[config.mk]
export PLATFORM = ihp-sg13g2
export DESIGN_NAME = cpu_step_ctrl
export DESIGN_NICKNAME = d
export VERILOG_FILES = /design/src/rtl/cpu_step_ctrl_pkg.sv /design/src/rtl/cpu_step_ctrl_rate_div_cnt.sv /design/src/rtl/cpu_step_ctrl.sv
export SDC_FILE = /design/constraint.sdc
export NUM_CORES = 1
export LEC_CHECK = 0
export CAP_MARGIN = 10
export CORE_MARGIN = 20
export CORE_UTILIZATION = 55
export DETAILED_ROUTE_END_ITERATION = 10
export DONT_BUFFER_PORTS = 1
export HOLD_SLACK_MARGIN = 0.15
export MAX_ROUTING_LAYER = Metal4
export PLACE_DENSITY = 0.8
export SLEW_MARGIN = 20
export SYNTH_ARGS = -nofsm -noshare
export SYNTH_HDL_FRONTEND = slang
export SYNTH_HIERARCHICAL = 1
export SYNTH_SLANG_ARGS = --single-unit
[constraint.sdc]
create_clock -name clk -period 2.4 [get_ports clk]
set_clock_uncertainty 0.15 [all_clocks]
set_input_delay 0 -clock clk [delete_from_list [all_inputs] [get_ports clk]]
set_output_delay 0 -clock clk [all_outputs]
set_load 0.05 [all_outputs]
[src/rtl/cpu_step_ctrl_pkg.sv]
// ----------------------------------------------------------------------------
// cpu_step_ctrl_pkg
//   Shared definitions for the CPU step controller:
//   - state_e      : controller state encoding, also driven onto the state port
//   - CAUSE_*      : halt_cause codes shown on the seven-segment display
//   - DEFAULT_*    : default divider ratio (1 kHz @ 25 MHz) and counter width
//   - of_cause()   : halt cause for an overflow stop, folding in a breakpoint
// ----------------------------------------------------------------------------
package cpu_step_ctrl_pkg;

  typedef enum logic [1:0] {
    ST_IDLE = 2'b00,
    ST_STEP = 2'b01,
    ST_RUN  = 2'b10,
    ST_HALT = 2'b11
  } state_e;

  localparam logic [1:0] CAUSE_NONE = 2'b00;
  localparam logic [1:0] CAUSE_BP   = 2'b01;
  localparam logic [1:0] CAUSE_OF   = 2'b10;
  localparam logic [1:0] CAUSE_BOTH = 2'b11;

  localparam int DEFAULT_RATE_DIV = 25000;
  localparam int DEFAULT_CNT_W    = 16;

  // An overflow stop always reports the overflow bit; the breakpoint bit is
  // added when the PC also sits on an enabled breakpoint in that cycle.
  function automatic logic [1:0] of_cause(input logic bp_hit);
    return bp_hit ? CAUSE_BOTH : CAUSE_OF;
  endfunction

endpackage

[src/rtl/cpu_step_ctrl_rate_div_cnt.sv]
// ----------------------------------------------------------------------------
// rate_div_cnt
//   Modulo-RATE_DIV counter that paces cpu_ce pulses in free-run mode.
//   Counts 0..RATE_DIV-1 while en is high, wraps to 0 after the terminal
//   count, and is forced to 0 by clr (clr has priority over en).
// Ports
//   clk  in  board clock
//   rst  in  asynchronous active-low reset
//   en   in  count enable
//   clr  in  synchronous clear to zero
//   tc   out high during the cycle the counter holds RATE_DIV-1 with en high
// ----------------------------------------------------------------------------
module rate_div_cnt
  import cpu_step_ctrl_pkg::*;
#(
  parameter int RATE_DIV = DEFAULT_RATE_DIV
) (
  input  logic clk,
  input  logic rst,
  input  logic en,
  input  logic clr,
  output logic tc
);

  localparam int DW = (RATE_DIV > 1) ? $clog2(RATE_DIV) : 1;
  localparam logic [DW-1:0] TC_VAL = DW'(RATE_DIV - 1);

  logic [DW-1:0] cnt_q;
  logic [DW-1:0] cnt_d;

  assign tc = en && (cnt_q == TC_VAL);

  always_comb begin
    cnt_d = cnt_q;
    if (clr) begin
      cnt_d = '0;
    end else if (en) begin
      cnt_d = tc ? '0 : cnt_q + 1'b1;
    end
  end

  always_ff @(posedge clk or negedge rst) begin
    if (!rst) begin
      cnt_q <= '0;
    end else begin
      cnt_q <= cnt_d;
    end
  end

endmodule

[src/rtl/cpu_step_ctrl.sv]
// ----------------------------------------------------------------------------
// cpu_step_ctrl
//   Sequences a multi-cycle CPU from the board clock. A debounced step button
//   issues single cpu_ce pulses; the run switch free-runs the CPU at one pulse
//   every RATE_DIV cycles. Execution stops (HALT) on a PC breakpoint or on the
//   CPU overflow flag, and only clr leaves HALT.
//
//   cpu_ce is a one-cycle strobe with no back-pressure: the CPU advances one
//   step on every clock edge that samples cpu_ce high. It is registered and is
//   never high in two consecutive cycles.
//
// Ports
//   clk         in   board clock (only clock)
//   rst         in   asynchronous active-low reset
//   step_btn    in   debounced step button level; rising edge = one step
//   run_sw      in   1 = free-run, 0 = single-step mode
//   clr         in   synchronous clear: HALT->IDLE, zero step_cnt/divider
//   bp_en       in   breakpoint enable
//   bp_addr     in   breakpoint PC
//   pc          in   current CPU PC
//   of_in       in   CPU overflow flag
//   cpu_ce      out  one-cycle CPU clock-enable pulse
//   state       out  00 IDLE, 01 STEP, 10 RUN, 11 HALT
//   halt_cause  out  00 none, 01 breakpoint, 10 overflow, 11 both
//   step_cnt    out  cpu_ce pulses since reset/clr, saturating
// ----------------------------------------------------------------------------
module cpu_step_ctrl
  import cpu_step_ctrl_pkg::*;
#(
  parameter int RATE_DIV = DEFAULT_RATE_DIV,
  parameter int CNT_W    = DEFAULT_CNT_W
) (
  input  logic             clk,
  input  logic             rst,
  input  logic             step_btn,
  input  logic             run_sw,
  input  logic             clr,
  input  logic             bp_en,
  input  logic [31:0]      bp_addr,
  input  logic [31:0]      pc,
  input  logic             of_in,
  output logic             cpu_ce,
  output logic [1:0]       state,
  output logic [1:0]       halt_cause,
  output logic [CNT_W-1:0] step_cnt
);

  // --------------------------------------------------------------------------
  // Registers
  // --------------------------------------------------------------------------
  state_e             state_q,  state_d;
  logic               cpu_ce_q, cpu_ce_d;
  logic [1:0]         cause_q,  cause_d;
  logic [CNT_W-1:0]   cnt_q,    cnt_d;
  logic               resume_q, resume_d;
  logic               step_btn_q;
  // Delayed copy of cpu_ce: marks the cycle in which the CPU has just retired
  // a step, which is when its overflow flag is meaningful.
  logic               ce_prev_q;

  // --------------------------------------------------------------------------
  // Combinational qualifiers
  // --------------------------------------------------------------------------
  logic step_rise;
  logic bp_hit;
  logic of_trip;
  logic div_en;
  logic div_clr;
  logic div_tc;

  assign step_rise = step_btn & ~step_btn_q;
  assign bp_hit    = bp_en & (pc == bp_addr);
  assign of_trip   = ce_prev_q & of_in;

  // The divider only runs in RUN; holding it at zero everywhere else gives
  // exactly RATE_DIV cycles from RUN entry to the first pulse.
  assign div_en  = (state_q == ST_RUN);
  assign div_clr = clr | (state_q != ST_RUN);

  rate_div_cnt #(
    .RATE_DIV (RATE_DIV)
  ) u_rate_div_cnt (
    .clk (clk),
    .rst (rst),
    .en  (div_en),
    .clr (div_clr),
    .tc  (div_tc)
  );

  // --------------------------------------------------------------------------
  // Next-state logic
  // --------------------------------------------------------------------------
  always_comb begin
    state_d  = state_q;
    cpu_ce_d = 1'b0;
    cause_d  = cause_q;
    cnt_d    = cnt_q;
    resume_d = resume_q;

    unique case (state_q)
      ST_IDLE: begin
        if (of_trip) begin
          state_d = ST_HALT;
          cause_d = of_cause(bp_hit);
        end else if (run_sw) begin
          // Resume lets a PC parked on the breakpoint execute once.
          state_d  = ST_RUN;
          resume_d = 1'b1;
        end else if (step_rise) begin
          state_d  = ST_STEP;
          cpu_ce_d = 1'b1;
        end
      end

      ST_STEP: begin
        // The pulse was issued on entry; a single step ignores breakpoints.
        state_d = ST_IDLE;
      end

      ST_RUN: begin
        if (of_trip) begin
          state_d = ST_HALT;
          cause_d = of_cause(bp_hit);
        end else if (!run_sw) begin
          state_d = ST_IDLE;
        end else if (div_tc) begin
          if (bp_hit && !resume_q) begin
            state_d = ST_HALT;
            cause_d = CAUSE_BP;
          end else begin
            cpu_ce_d = 1'b1;
            resume_d = 1'b0;
          end
        end
      end

      ST_HALT: begin
        if (clr) begin
          state_d = ST_IDLE;
          cause_d = CAUSE_NONE;
        end
      end

      default: begin
        state_d = ST_IDLE;
      end
    endcase

    // Retired-step counter saturates at all-ones; clr overrides an increment
    // that lands in the same cycle.
    if (cpu_ce_d && (cnt_q != {CNT_W{1'b1}})) begin
      cnt_d = cnt_q + 1'b1;
    end
    if (clr) begin
      cnt_d = '0;
    end
  end

  // --------------------------------------------------------------------------
  // State and registered outputs
  // --------------------------------------------------------------------------
  always_ff @(posedge clk or negedge rst) begin
    if (!rst) begin
      state_q    <= ST_IDLE;
      cpu_ce_q   <= 1'b0;
      cause_q    <= CAUSE_NONE;
      cnt_q      <= '0;
      resume_q   <= 1'b0;
      step_btn_q <= 1'b0;
      ce_prev_q  <= 1'b0;
    end else begin
      state_q    <= state_d;
      cpu_ce_q   <= cpu_ce_d;
      cause_q    <= cause_d;
      cnt_q      <= cnt_d;
      resume_q   <= resume_d;
      step_btn_q <= step_btn;
      ce_prev_q  <= cpu_ce_q;
    end
  end

  assign cpu_ce     = cpu_ce_q;
  assign state      = state_q;
  assign halt_cause = cause_q;
  assign step_cnt   = cnt_q;

endmodule

Yosys cells after proc, flatten, opt, wreduce, memory -nomap -nowiden
Index checks and enable logic that the tools add are counted.
- reduce and logical (&&, ||, !) cells: 12
- multiplexer cells: 36
- $mul: 0
- order comparisons: 0
- equality and inequality tests: 21
- div/mod/pow operators: 0
- $add $sub $neg: 2
- bitwise gates (word level): 5
- shifts and indexed selects: 0
- operators by type and width (cell ; count):
    two-way mux 15 bit ; 3
    equality test 32 bit ; 1
    two-way mux 16 bit ; 2
    two-way mux 2 bit ; 13
    inequality test 2 bit (second input constant) ; 9
    adder 16 x 1 -> 16 bit (second input constant) ; 1
    inequality test 16 bit (second input constant) ; 1
    adder 15 x 1 -> 15 bit (second input constant) ; 1
    equality test 15 bit (second input constant) ; 1
    two-way mux 1 bit ; 14
    inequality test 4 bit (second input constant) ; 3
    inequality test 3 bit (second input constant) ; 3
    case mux 2 bit (4 select lines) ; 1
    AND reduction 7 bit ; 1
    case mux 2 bit (3 select lines) ; 1
    AND reduction 6 bit ; 1
    nonzero test 2 bit ; 3
    equality test 2 bit (second input constant) ; 2
    case mux 1 bit (2 select lines) ; 2
    AND reduction 4 bit ; 1
    AND 1 bit ; 3
    logical AND 1 bit ; 3
    nonzero test 3 bit ; 1
    equality test 2 x 1 -> 1 bit (second input constant) ; 1
    other kinds (4) ; 4
- output and inout port bits: 21
- latch bits: 0
- bits in read-only memories: 0
- memories: 0
- logic and storage cells: 84
- RAM bits: 0
- register bits: 39

Depth between registers and ports, before layout
Gate-level depths: netlist of the first run.
- depth after elaboration: 11
- depth in mapped cells: 10

Hierarchy
Netlist of the first run, hierarchy kept.
- modules (own cells, without submodules) (module ; cells an instance ; sequential area each (µm²) ; area an instance (µm²) ; instances):
    cpu_step_ctrl ; 208 ; 1175.7 ; 3138.9 ; 1
    rate_div_cnt ; 87 ; 734.8 ; 1464.2 ; 1

Least setup slack after synthesis of the first run
Ideal clock, no wire load.
- kind: reg-to-reg
- start point: reg state_q[0], in the netlist state[0]
- end point: reg cnt_q[5], in the netlist step_cnt[5]
- library setup time: 0.122 ns
- required time: 2.128 ns
- stages on the path, launching flop included: 11
- buffers on the path: 2
- data arrival time: 2.181 ns
- path slack: -0.053 ns
- path through: dfrbpq_1 buf_1 nor2_1 nand4_1 nor4_1 nand3_1 a221oi_1 buf_1 nand2_2 nor4_1 mux2_1
- cells in the longest elaborated chain, start to end: 8
- elaborated cells on any way between the ends: 9
- those cells by class: eq/ne: 1; mux: 4; reduce/logical: 4
- ends and longest elaborated chain (what ; line ; text):
    from (decl) ; cpu_step_ctrl.sv:51 ; state_e state_q, state_d;
    from (signal assigned) ; cpu_step_ctrl.sv:172 ; state_q <= state_d;
    equality test 2 bit ; cpu_step_ctrl.sv:77 ; assign div_en = (state_q == ST_RUN);
    via div_en ; cpu_step_ctrl.sv:67 ; logic div_en;
    logical AND 1 bit ; cpu_step_ctrl_rate_div_cnt.sv:31 ; assign tc = en && (cnt_q == TC_VAL);
    via div_tc ; cpu_step_ctrl.sv:69 ; logic div_tc;
    two-way mux 1 bit ; cpu_step_ctrl.sv:126 ; end else if (div_tc) begin
    two-way mux 1 bit ; cpu_step_ctrl.sv:124 ; end else if (!run_sw) begin
    two-way mux 1 bit ; cpu_step_ctrl.sv:121 ; if (of_trip) begin
    case mux 1 bit (2 select lines) ; cpu_step_ctrl.sv:100 ; unique case (state_q)
    logical AND 1 bit ; cpu_step_ctrl.sv:151 ; if (cpu_ce_d && (cnt_q != {CNT_W{1'b1}})) begin
    nonzero test 2 bit (no line) ; n/a ;
    to (signal assigned) ; cpu_step_ctrl.sv:175 ; cnt_q <= cnt_d;
    to (decl) ; cpu_step_ctrl.sv:54 ; logic [CNT_W-1:0] cnt_q, cnt_d;
The timed path passes the listed nets, and every way through them passes these cells.
A chain may end at the register's enable or synchronous reset.

Final worst setup path of the first run
- start point: in bp_addr[17]
- end point: reg state_q[0], in the netlist state[0]
- cells in the longest elaborated chain, start to end: 5
- ends and longest elaborated chain (what ; line ; text):
    from (decl) ; cpu_step_ctrl.sv:39 ; input logic [31:0] bp_addr,
    equality test 32 bit ; cpu_step_ctrl.sv:72 ; assign bp_hit = bp_en & (pc == bp_addr);
    AND 1 bit ; cpu_step_ctrl.sv:72 ;
    logical AND 1 bit ; cpu_step_ctrl.sv:127 ; if (bp_hit && !resume_q) begin
    inequality test 4 bit (no line) ; n/a ;
    AND reduction 4 bit (no line) ; n/a ;
Every way passes these cells.

==> impl_metrics.toml, run 1 <==
[grt]
first_global_vias = 2180
grt_max_degree = 40
overflow = 0
grt_pass1_wl_mm = 15.43
track_usage_pct = 11.26
antenna_found_initial = 0

[place]
hpwl_mm = 7.284
placed_area_um2 = 4609
port_buffers = 0
place.gp.congestion = 0.6541

[routing]
drcViolationCount = 0
num_vias = 2299
wl_mm = 10.46
firstDrtPassIters = 4
drtAntennaViolNets = 0
first_iter_violations = 207
wl_per_cell_um = 31.03
drt-vias-per-instance = 6.822

[die]
die_width_um = 131.5
chipHeight_um = 131.5
pin_count = 92
die_area_um2 = 17290
start_util_pct = 58.05
core-area_um2 = 7929
num_rows = 23
well_tap_count = 0

[yosys]
syn-num-nets = 366
postSynthAreaPerCell_um2 = 15.60
synth_seq_cells = 39
syn_inst = 295
yosysWarnings = 4
ys.flop_type = "dfrbpq_1"
syn_area_um2 = 4603
synth_seq_area_share_pct = 41.51
yosysUniqueCellTypes = 29

[run]
cap_viol_max_count = 0

[timing]
finalMaxSlewViolations = 0
tns_ns = 0
rsz0062_at_grt = "no"
final_hold_viol_count = 0
clock.fmax_ghz = 0.4247
drv_fanout = 0
fin_crit_ns = 2.355
max_slew_margin_pct = 85.13
setup_violations = 0
tightest_slew_ns = 0.3728
fin_crit_sh_pct = 98.11

[layout]
final_nets = 409
layout_commonest_cell = "dfrbpq_1"
finalInstanceArea_um2 = 5182
drive_above_1_share_pct = 5.045
area_growth_pct = 12.57
mostFrequentLayoutCells = "39 x dfrbpq_1, 32 x nor2_1, 30 x xor2_1"
antenna_cells = 0

[clock_network]
tritoncts = "done"
insertion_delay_ns = 0.23
cts_root_buf = "buf_4"
numCtsBuffers = 9
cts_buffer_depth = 2
clk_pin_slew_ns = 0.04
h-tree-depth = 3
cts_sinks = 39

[setup_path]
slowest_delay_ns = 0.42
crit_chain = "dlygate4sd3_1 > xor2_1 > dlygate4sd3_1 > nor4_2 > dlygate4sd3_1 > and4_1 > and4_1 > dlygate4sd3_1 > a21oi_1 > nor2_1"
crit_arrival_ns = 2.30
rr_worst_depth = 10
cp_max_fo = 2
worstSetupPathType = "input pin to flip-flop"
start_kind = "input pin"
ff2ff_setup_slack_ns = 0.21
required_ns = 2.35
end_kind = "flip-flop"
crit_slowest_cell = "dlygate4sd3_1"
crit_top_cell = "dlygate4sd3_1"

[min_path]
hold_path_class = "flip-flop to flip-flop"
hold_depth = 2

[power_and_ir_drop]
irDropWorstVdd_mv = 2.093
cellPowerDensity_nw_per_um2 = 273.5
p_leak_nw = 197.5

[run_status]
status = "completed"
-- synth_stat cells (4+ instances only) --
library cell,instances,area [um^2]
nand3_1,18,163.3
nor3_1,12,108.9
buf_1,6,43.55
dfrbpq_1,39,1911
xnor2_1,11,159.7
a221oi_1,5,72.58
nand2b_1,6,54.43
nand2_1,11,79.83
and4_1,5,72.58
nor2_1,33,239.5
nand4_1,12,130.6
or4_1,4,58.06
nor4_1,17,185.1
a21oi_1,16,145.2
mux2_1,9,163.3
o21ai_1,11,99.79
and2_1,5,45.36
or3_1,6,76.20
inv_1,16,87.09
xor2_1,30,435.5
nor2b_1,8,72.58
-- cells by family (layout without fill, tap and decap cells) --
kind of cell / Yosys count / count (layout) / synth area share, %
AND/OR/NAND/NOR: 146 / 146 / 30.90
flip-flops: 39 / 39 / 41.51
AO/OA/AOI/OAI: 35 / 35 / 7.685
buffers and inverters: 25 / 67 / 3.429
multiplexers: 9 / 9 / 3.548
XOR/XNOR: 41 / 41 / 12.93
-- sequential cells by signal, summed over array words and instances (netlist names) --
name,count
ce_prev_q,1
cpu_ce,1
halt_cause,2
resume_q,1
state,2
step_btn_q,1
step_cnt,16
u_rate_div_cnt/cnt_q,15
-- where the power goes --
group	internal (mW)	total [mW]	switching, mW
clock network	0.138	0.281	0.142
registers	0.916	0.961	0.0454
logic	0.0700	0.176	0.106
-- area by class of cell --
cell class / instances / area [um^2]
Inverter: 16 / 87.09
Sequential cell: 39 / 1911
Clock buffer: 9 / 130.6
Multi-Input combinational cell: 231 / 2571
Fill cell: 390 / 2747
Clock inverter: 1 / 5.443
Timing Repair Buffer: 41 / 477.2
-- layer usage --
metal / global-route usage, % / up-vias / wire (um)
Metal1: - / 1166 / -
Metal2: 22.92 / 1061 / 6212
Metal3: 10.96 / 72 / 3857
Metal4: 0 / 0 / 389
Metal5: - / - / 0
-- per-stage QoR --
step	worst slack [ns]	power (mW)	hold slack, ns	utilization (%)	std cells
floorplan	0.07490	1.073	-0.1178	-	295
global placement	0.3157	1.098	-0.1168	58.12	296
detailed placement	0.1516	1.100	-0.1166	58.12	296
CTS	0.09295	1.412	0.1531	63.75	325
global route	0.001249	1.464	0.1886	65.35	337
finish	0.04534	1.417	0.1547	65.35	337
-- what timing repair did --
item / CTS / global route
hold buffers: 19 / 1
endpoints found under the setup margin: 0 / 7
gates resized for setup: 0 / 4
setup buffers: 0 / 0
hold endpoints to repair: 77 / 1
-- final timing paths --
check,from,to
max,bp_addr[17],state[0]$_DFFE_PN0P_
min,u_rate_div_cnt/cnt_q[7]$_DFFE_PN0P_,u_rate_div_cnt/cnt_q[7]$_DFFE_PN0P_
max reg2reg,state[1]$_DFFE_PN0P_,step_cnt[13]$_DFFE_PN0P_
min reg2reg,u_rate_div_cnt/cnt_q[7]$_DFFE_PN0P_,u_rate_div_cnt/cnt_q[7]$_DFFE_PN0P_
max in group asynchronous,rst,step_cnt[2]$_DFFE_PN0P_
min in group asynchronous,rst,u_rate_div_cnt/cnt_q[6]$_DFFE_PN0P_
-- worst max-delay path, delay by kind of cell --
family	cells	cell delay [ns]
AND/OR/NAND/NOR	4	0.56
XOR/XNOR	1	0.11
AO/OA/AOI/OAI	1	0.08
buffers and inverters	4	1.57
Note: power is estimated with default switching activity, not from simulation.
==> inputs of run 2 (changes only) <==
==> constraint.sdc (replaced) <==
create_clock -name clk -period 2.4 [get_ports clk]
set_clock_uncertainty 0.15 [all_clocks]
set_input_delay 0 -clock clk [delete_from_list [all_inputs] [get_ports clk]]
set_output_delay 0 -clock clk [all_outputs]
set_load 0.005 [all_outputs]
==> run 2 against run 1 <==
Routed wire length fell by 2.4%. Combinational power shrank 11%. Final cell count is 1.8% higher. Die area stayed put. Count of clock-buffer cells in the layout unchanged. Via count is 1.9% higher. Critical path type unchanged. Worst hold slack improved by 0.014 ns. Sequential share of layout area down 0.37 points.
==> impl_metrics.toml, run 2 (synthesis results as in run 1) <==
[layout]
n_fill_cell = 393
antenna_cells = 0
final_nets = 415
regArea_um2 = 1911
multi_input_area_um2 = 2556
final_util_pct = 66.02
area_growth_pct = 13.72
mostFrequentLayoutCells = "39 x dfrbpq_1, 33 x nor2_1, 30 x xor2_1"
drive_above_1_share_pct = 4.956
layout_commonest_cell = "dfrbpq_1"
largest_reg_flops = 16

[die]
num_rows = 23
chipHeight_um = 131.5
start_util_pct = 58.05
die_width_um = 131.5
pin_count = 92
core-area_um2 = 7929
well_tap_count = 0
die_area_um2 = 17290

[power_and_ir_drop]
p_leak_nw = 195.4
finalPower_mw = 1.373
cellPowerDensity_nw_per_um2 = 262.4
irDropWorstVdd_mv = 2.130

[clock_network]
numCtsBuffers = 9
insertion_delay_ns = 0.23
h-tree-depth = 3
tritoncts = "done"
cts_root_buf = "buf_4"
cts_buffer_depth = 2
clk_pin_slew_ns = 0.04
cts_sinks = 39

[timing]
finalWorstSetupSlack_ns = 0.05257
tightest_slew_ns = 0.3628
drv_fanout = 0
final_hold_viol_count = 0
max_slew_margin_pct = 85.53
fin_crit_ns = 2.347
finalMaxSlewViolations = 0
fin_crit_sh_pct = 97.81
holdWs_ns = 0.1685
setup_violations = 0
clock.fmax_ghz = 0.4260

[setup_path]
r2r_start = "state[1]$_DFFE_PN0P_"
critical-path-top-delay-family = "buffers and inverters"
required_ns = 2.35
slowest_delay_ns = 0.41
crit_chain = "dlygate4sd3_1 > xor2_1 > dlygate4sd3_1 > nor4_2 > dlygate4sd3_1 > and4_1 > and4_1 > dlygate4sd3_1 > a21oi_1 > nor2_1"
cp_max_fo = 2
crit_slowest_cell = "dlygate4sd3_1"
cp.buffers_inverters = 4
crit_top_cell = "dlygate4sd3_1"
critPathLaunch = "bp_addr[17]"
worstSetupPathType = "input pin to flip-flop"
crit_arrival_ns = 2.29
end_kind = "flip-flop"
start_kind = "input pin"

[grt]
grt_max_degree = 40
antenna_found_initial = 0
grt_pass1_wl_mm = 15.02
first_global_vias = 2208
track_usage_pct = 10.84
overflow = 0

[place]
place_ws_ns = 0.2244
port_buffers = 0
hpwl_mm = 7.329
place.gp.congestion = 0.6547

[routing]
wl_mm = 10.21
drtAntennaViolNets = 0
drcViolationCount = 0
num_vias = 2342
wl_per_cell_um = 29.76
wl_metal4_um = 389
wl_metal3_mm = 3.984
drt-vias-per-instance = 6.828
firstDrtPassIters = 4
metal2Wirelength_mm = 5.832
first_iter_violations = 230

[min_path]
hold_path_class = "flip-flop to flip-flop"
min_from = "u_rate_div_cnt/cnt_q[7]$_DFFE_PN0P_"

[run_status]
status = "completed"

[run]
cap_viol_max_count = 0
-- run 2: layer usage --
| metal | share of wire (%) | track usage, % | up-vias |
|---|---|---|---|
| Metal5 | 0 | - | - |
| Metal4 | 3.8 | 0 | 0 |
| Metal3 | 39 | 11.00 | 75 |
| Metal2 | 57 | 21.45 | 1086 |
| Metal1 | - | - | 1181 |
-- run 2: final timing paths --
check                                                       end  slack, ns  depth (start not counted)
max                                        state[0]$_DFFE_PN0P_       0.05                         10
min                         u_rate_div_cnt/cnt_q[7]$_DFFE_PN0P_       0.17                          2
max reg2reg                             step_cnt[0]$_DFFE_PN0P_       0.14                         11
min reg2reg                 u_rate_div_cnt/cnt_q[7]$_DFFE_PN0P_       0.17                          2
max in group asynchronous   u_rate_div_cnt/cnt_q[5]$_DFFE_PN0P_       1.34                          4
min in group asynchronous  u_rate_div_cnt/cnt_q[12]$_DFFE_PN0P_       0.22                          2
-- run 2: cell type report --
type / instances / area share (%)
sequential: 39 / 36.50
timing repair buffer: 47 / 10.40
multi-input combinational: 231 / 48.84
inverter: 16 / 1.664
clock buffer: 9 / 2.496
clock inverter: 1 / 0.1040
-- run 2: report_power, final --
| part | internal, mW | switching, mW |
|---|---|---|
| logic | 0.0714 | 0.0847 |
| clock network | 0.139 | 0.142 |
| registers | 0.916 | 0.0212 |
| total | 1.13 | 0.248 |
-- run 2: stage by stage --
step | area [um^2] | std cells | TNS [ns]
5_1_grt | 5235 | 343 | -0.07906
2_1_floorplan | 4603 | 295 | 0
3_5_place_dp | 4607 | 296 | 0
3_3_place_gp | 4607 | 296 | 0
4_1_cts | 5102 | 328 | 0
6_report | 5235 | 343 | 0
-- run 2: what timing repair did --
item | in CTS | in global routing
setup buffers | 0 | 3
endpoints found under the hold margin | 78 | 0
hold buffers | 22 | 0
gates resized for setup | 0 | 2
setup endpoints to repair | 0 | 6
-- run 2: worst min-delay path, cell delays in order (launching register included) --
cell and delay [ns]:
dfrbpq_1 0.18, a21oi_1 0.06, nor4_1 0.05
==> inputs of run 3 (changes only) <==
--- a/config.mk
+++ b/config.mk
@@ -12,7 +12,7 @@
 export DONT_BUFFER_PORTS = 1
 export HOLD_SLACK_MARGIN = 0.15
 export MAX_ROUTING_LAYER = Metal4
-export PLACE_DENSITY = 0.8
+export PLACE_DENSITY = 0.77
 export SLEW_MARGIN = 20
 export SYNTH_ARGS = -nofsm -noshare
 export SYNTH_HDL_FRONTEND = slang
==> constraint.sdc (replaced) <==
create_clock -name clk -period 3 [get_ports clk]
set_clock_uncertainty 0.15 [all_clocks]
set_input_delay 0 -clock clk [delete_from_list [all_inputs] [get_ports clk]]
set_output_delay 0 -clock clk [all_outputs]
set_load 0.005 [all_outputs]
==> run 3 against run 2 <==
Die area stayed put. Power is 20% lower. Worst setup slack better by 0.13 ns. Worst hold slack worse by 0.0061 ns. Count of clock-buffer cells in the layout stayed put. Critical endpoint is now step_cnt[0]$_DFFE_PN0P_.
==> impl_metrics.toml, run 3 (synthesis results as in run 1) <==
[power_and_ir_drop]
irDropWorstVdd_mv = 1.752
clockPowerShare_pct = 20.4
p_leak_nw = 196.3
cellPowerDensity_nw_per_um2 = 210.3
p_sw_mw = 0.1989
seq_power_share_pct = 68.2
finalPower_mw = 1.100
intPower_mw = 0.9007
pwr-share-comb_pct = 11.4
p_sw_share_pct = 18.09

[place]
placed_area_um2 = 4583
place_ws_ns = 0.5830
place.gp.congestion = 0.6925
dp.cells = 293
port_buffers = 0
hpwl_mm = 7.267

[clock_network]
numCtsBuffers = 9
cts_sinks = 39
cts_resized = 0
insertion_delay_ns = 0.22
tritoncts = "done"
clk_pin_slew_ns = 0.05
cts_buffer_depth = 2
cts_root_buf = "buf_4"
h-tree-depth = 3

[routing]
num_vias = 2332
drcViolationCount = 0
firstDrtPassIters = 4
wl_mm = 10.42
drtAntennaViolNets = 0
wl_metal3_mm = 4.213
drt-vias-per-instance = 6.819
metal2Wirelength_mm = 5.865
first_iter_violations = 151
wl_per_cell_um = 30.47
wl_metal4_um = 341

[run]
cap_viol_max_count = 0

[timing]
finalMaxSlewViolations = 0
tns_ns = 0
setup_violations = 0
holdWs_ns = 0.1624
tightest_slew_ns = 0.3858
finalWorstSetupSlack_ns = 0.1839
fin_crit_sh_pct = 93.87
final_hold_viol_count = 0
max_slew_margin_pct = 84.61
rsz0062_at_grt = "no"
clock.fmax_ghz = 0.3551
fin_crit_ns = 2.816
drv_fanout = 0

[die]
core-area_um2 = 7929
num_rows = 23
well_tap_count = 0
chipHeight_um = 131.5
start_util_pct = 58.05
pin_count = 92
die_area_um2 = 17290
die_width_um = 131.5

[layout]
instances_no_fill = 342
final_util_pct = 65.97
mostFrequentLayoutCells = "39 x dfrbpq_1, 33 x nor2_1, 30 x xor2_1"
antenna_cells = 0
finalInstanceArea_um2 = 5231
area_growth_pct = 13.64
largest_reg_flops = 16
drive_above_1_share_pct = 4.094
layout_commonest_cell = "dfrbpq_1"
final_nets = 414

[grt]
antenna_found_initial = 0
grt_max_degree = 40
busiest_layer = "Metal2"
use_metal4_pct = 0.5424
first_global_vias = 2227
grt_util_metal3_pct = 11.06
grt_pass1_wl_mm = 15.34
grt_use_metal2_pct = 21.70
overflow = 0
track_usage_pct = 11.10

[setup_path]
required_ns = 2.95
cp_max_fo = 8
end_kind = "flip-flop"
start_kind = "flip-flop"
worstSetupPathType = "flip-flop to flip-flop"
crit_arrival_ns = 2.76

[min_path]
hold_path_class = "flip-flop to flip-flop"

[run_status]
status = "completed"
==> run 3: layer usage <==
| metal | part of all wire, % | vias to the layer above |
|---|---|---|
| Metal3 | 40 | 55 |
| Metal5 | 0 | - |
| Metal4 | 3.3 | 0 |
| Metal2 | 56 | 1095 |
| Metal1 | - | 1182 |
==> run 3: power groups by stage <==
stage / clock network [mW] / logic (mW) / registers, mW
global route: 0.243 / 0.138 / 0.750
CTS: 0.227 / 0.116 / 0.750
detailed placement: 0 / 0.0854 / 0.758
floorplan: 0 / 0.0724 / 0.751
global placement: 0 / 0.0825 / 0.756
finish: 0.225 / 0.125 / 0.750
==> run 3: layout make-up <==
type	instances	area, um^2
Fill cell	388	2698
Multi-Input combinational cell	231	2535
Sequential cell	39	1911
Timing Repair Buffer	46	562.5
Clock buffer	9	130.6
Inverter	16	87.09
Clock inverter	1	5.443
==> run 3: final timing paths <==
check,to,slack [ns],cells after the start,startpoint
worst max-delay path,step_cnt[0]$_DFFE_PN0P_,0.18,13,state[1]$_DFFE_PN0P_
worst min-delay path,u_rate_div_cnt/cnt_q[7]$_DFFE_PN0P_,0.16,2,u_rate_div_cnt/cnt_q[7]$_DFFE_PN0P_
worst max register to register,step_cnt[0]$_DFFE_PN0P_,0.18,13,state[1]$_DFFE_PN0P_
worst min register to register,u_rate_div_cnt/cnt_q[7]$_DFFE_PN0P_,0.16,2,u_rate_div_cnt/cnt_q[7]$_DFFE_PN0P_
max in group asynchronous,u_rate_div_cnt/cnt_q[14]$_DFFE_PN0P_,2.02,3,rst
min in group asynchronous,u_rate_div_cnt/cnt_q[10]$_DFFE_PN0P_,0.27,2,rst
==> run 3: worst max-delay path, stage by stage, from the launching register on <==
cell and delay, ns:
dfrbpq_1 0.27, inv_1 0.11, nor2_1 0.18, nand4_1 0.16
nor4_1 0.17, buf_1 0.14, nand3_1 0.11, a221oi_1 0.14
buf_2 0.12, nand2_2 0.04, dlygate4sd3_1 0.47, or3_1 0.16
dlygate4sd3_1 0.38, a21oi_1 0.07
==> run 3: what timing repair did <==
| action | 4_1_cts | 5_1_grt |
|---|---|---|
| endpoints found under the setup margin | 0 | 1 |
| hold endpoints to repair | 78 | 0 |
| hold buffers | 25 | 0 |
| setup buffers | 0 | 2 |
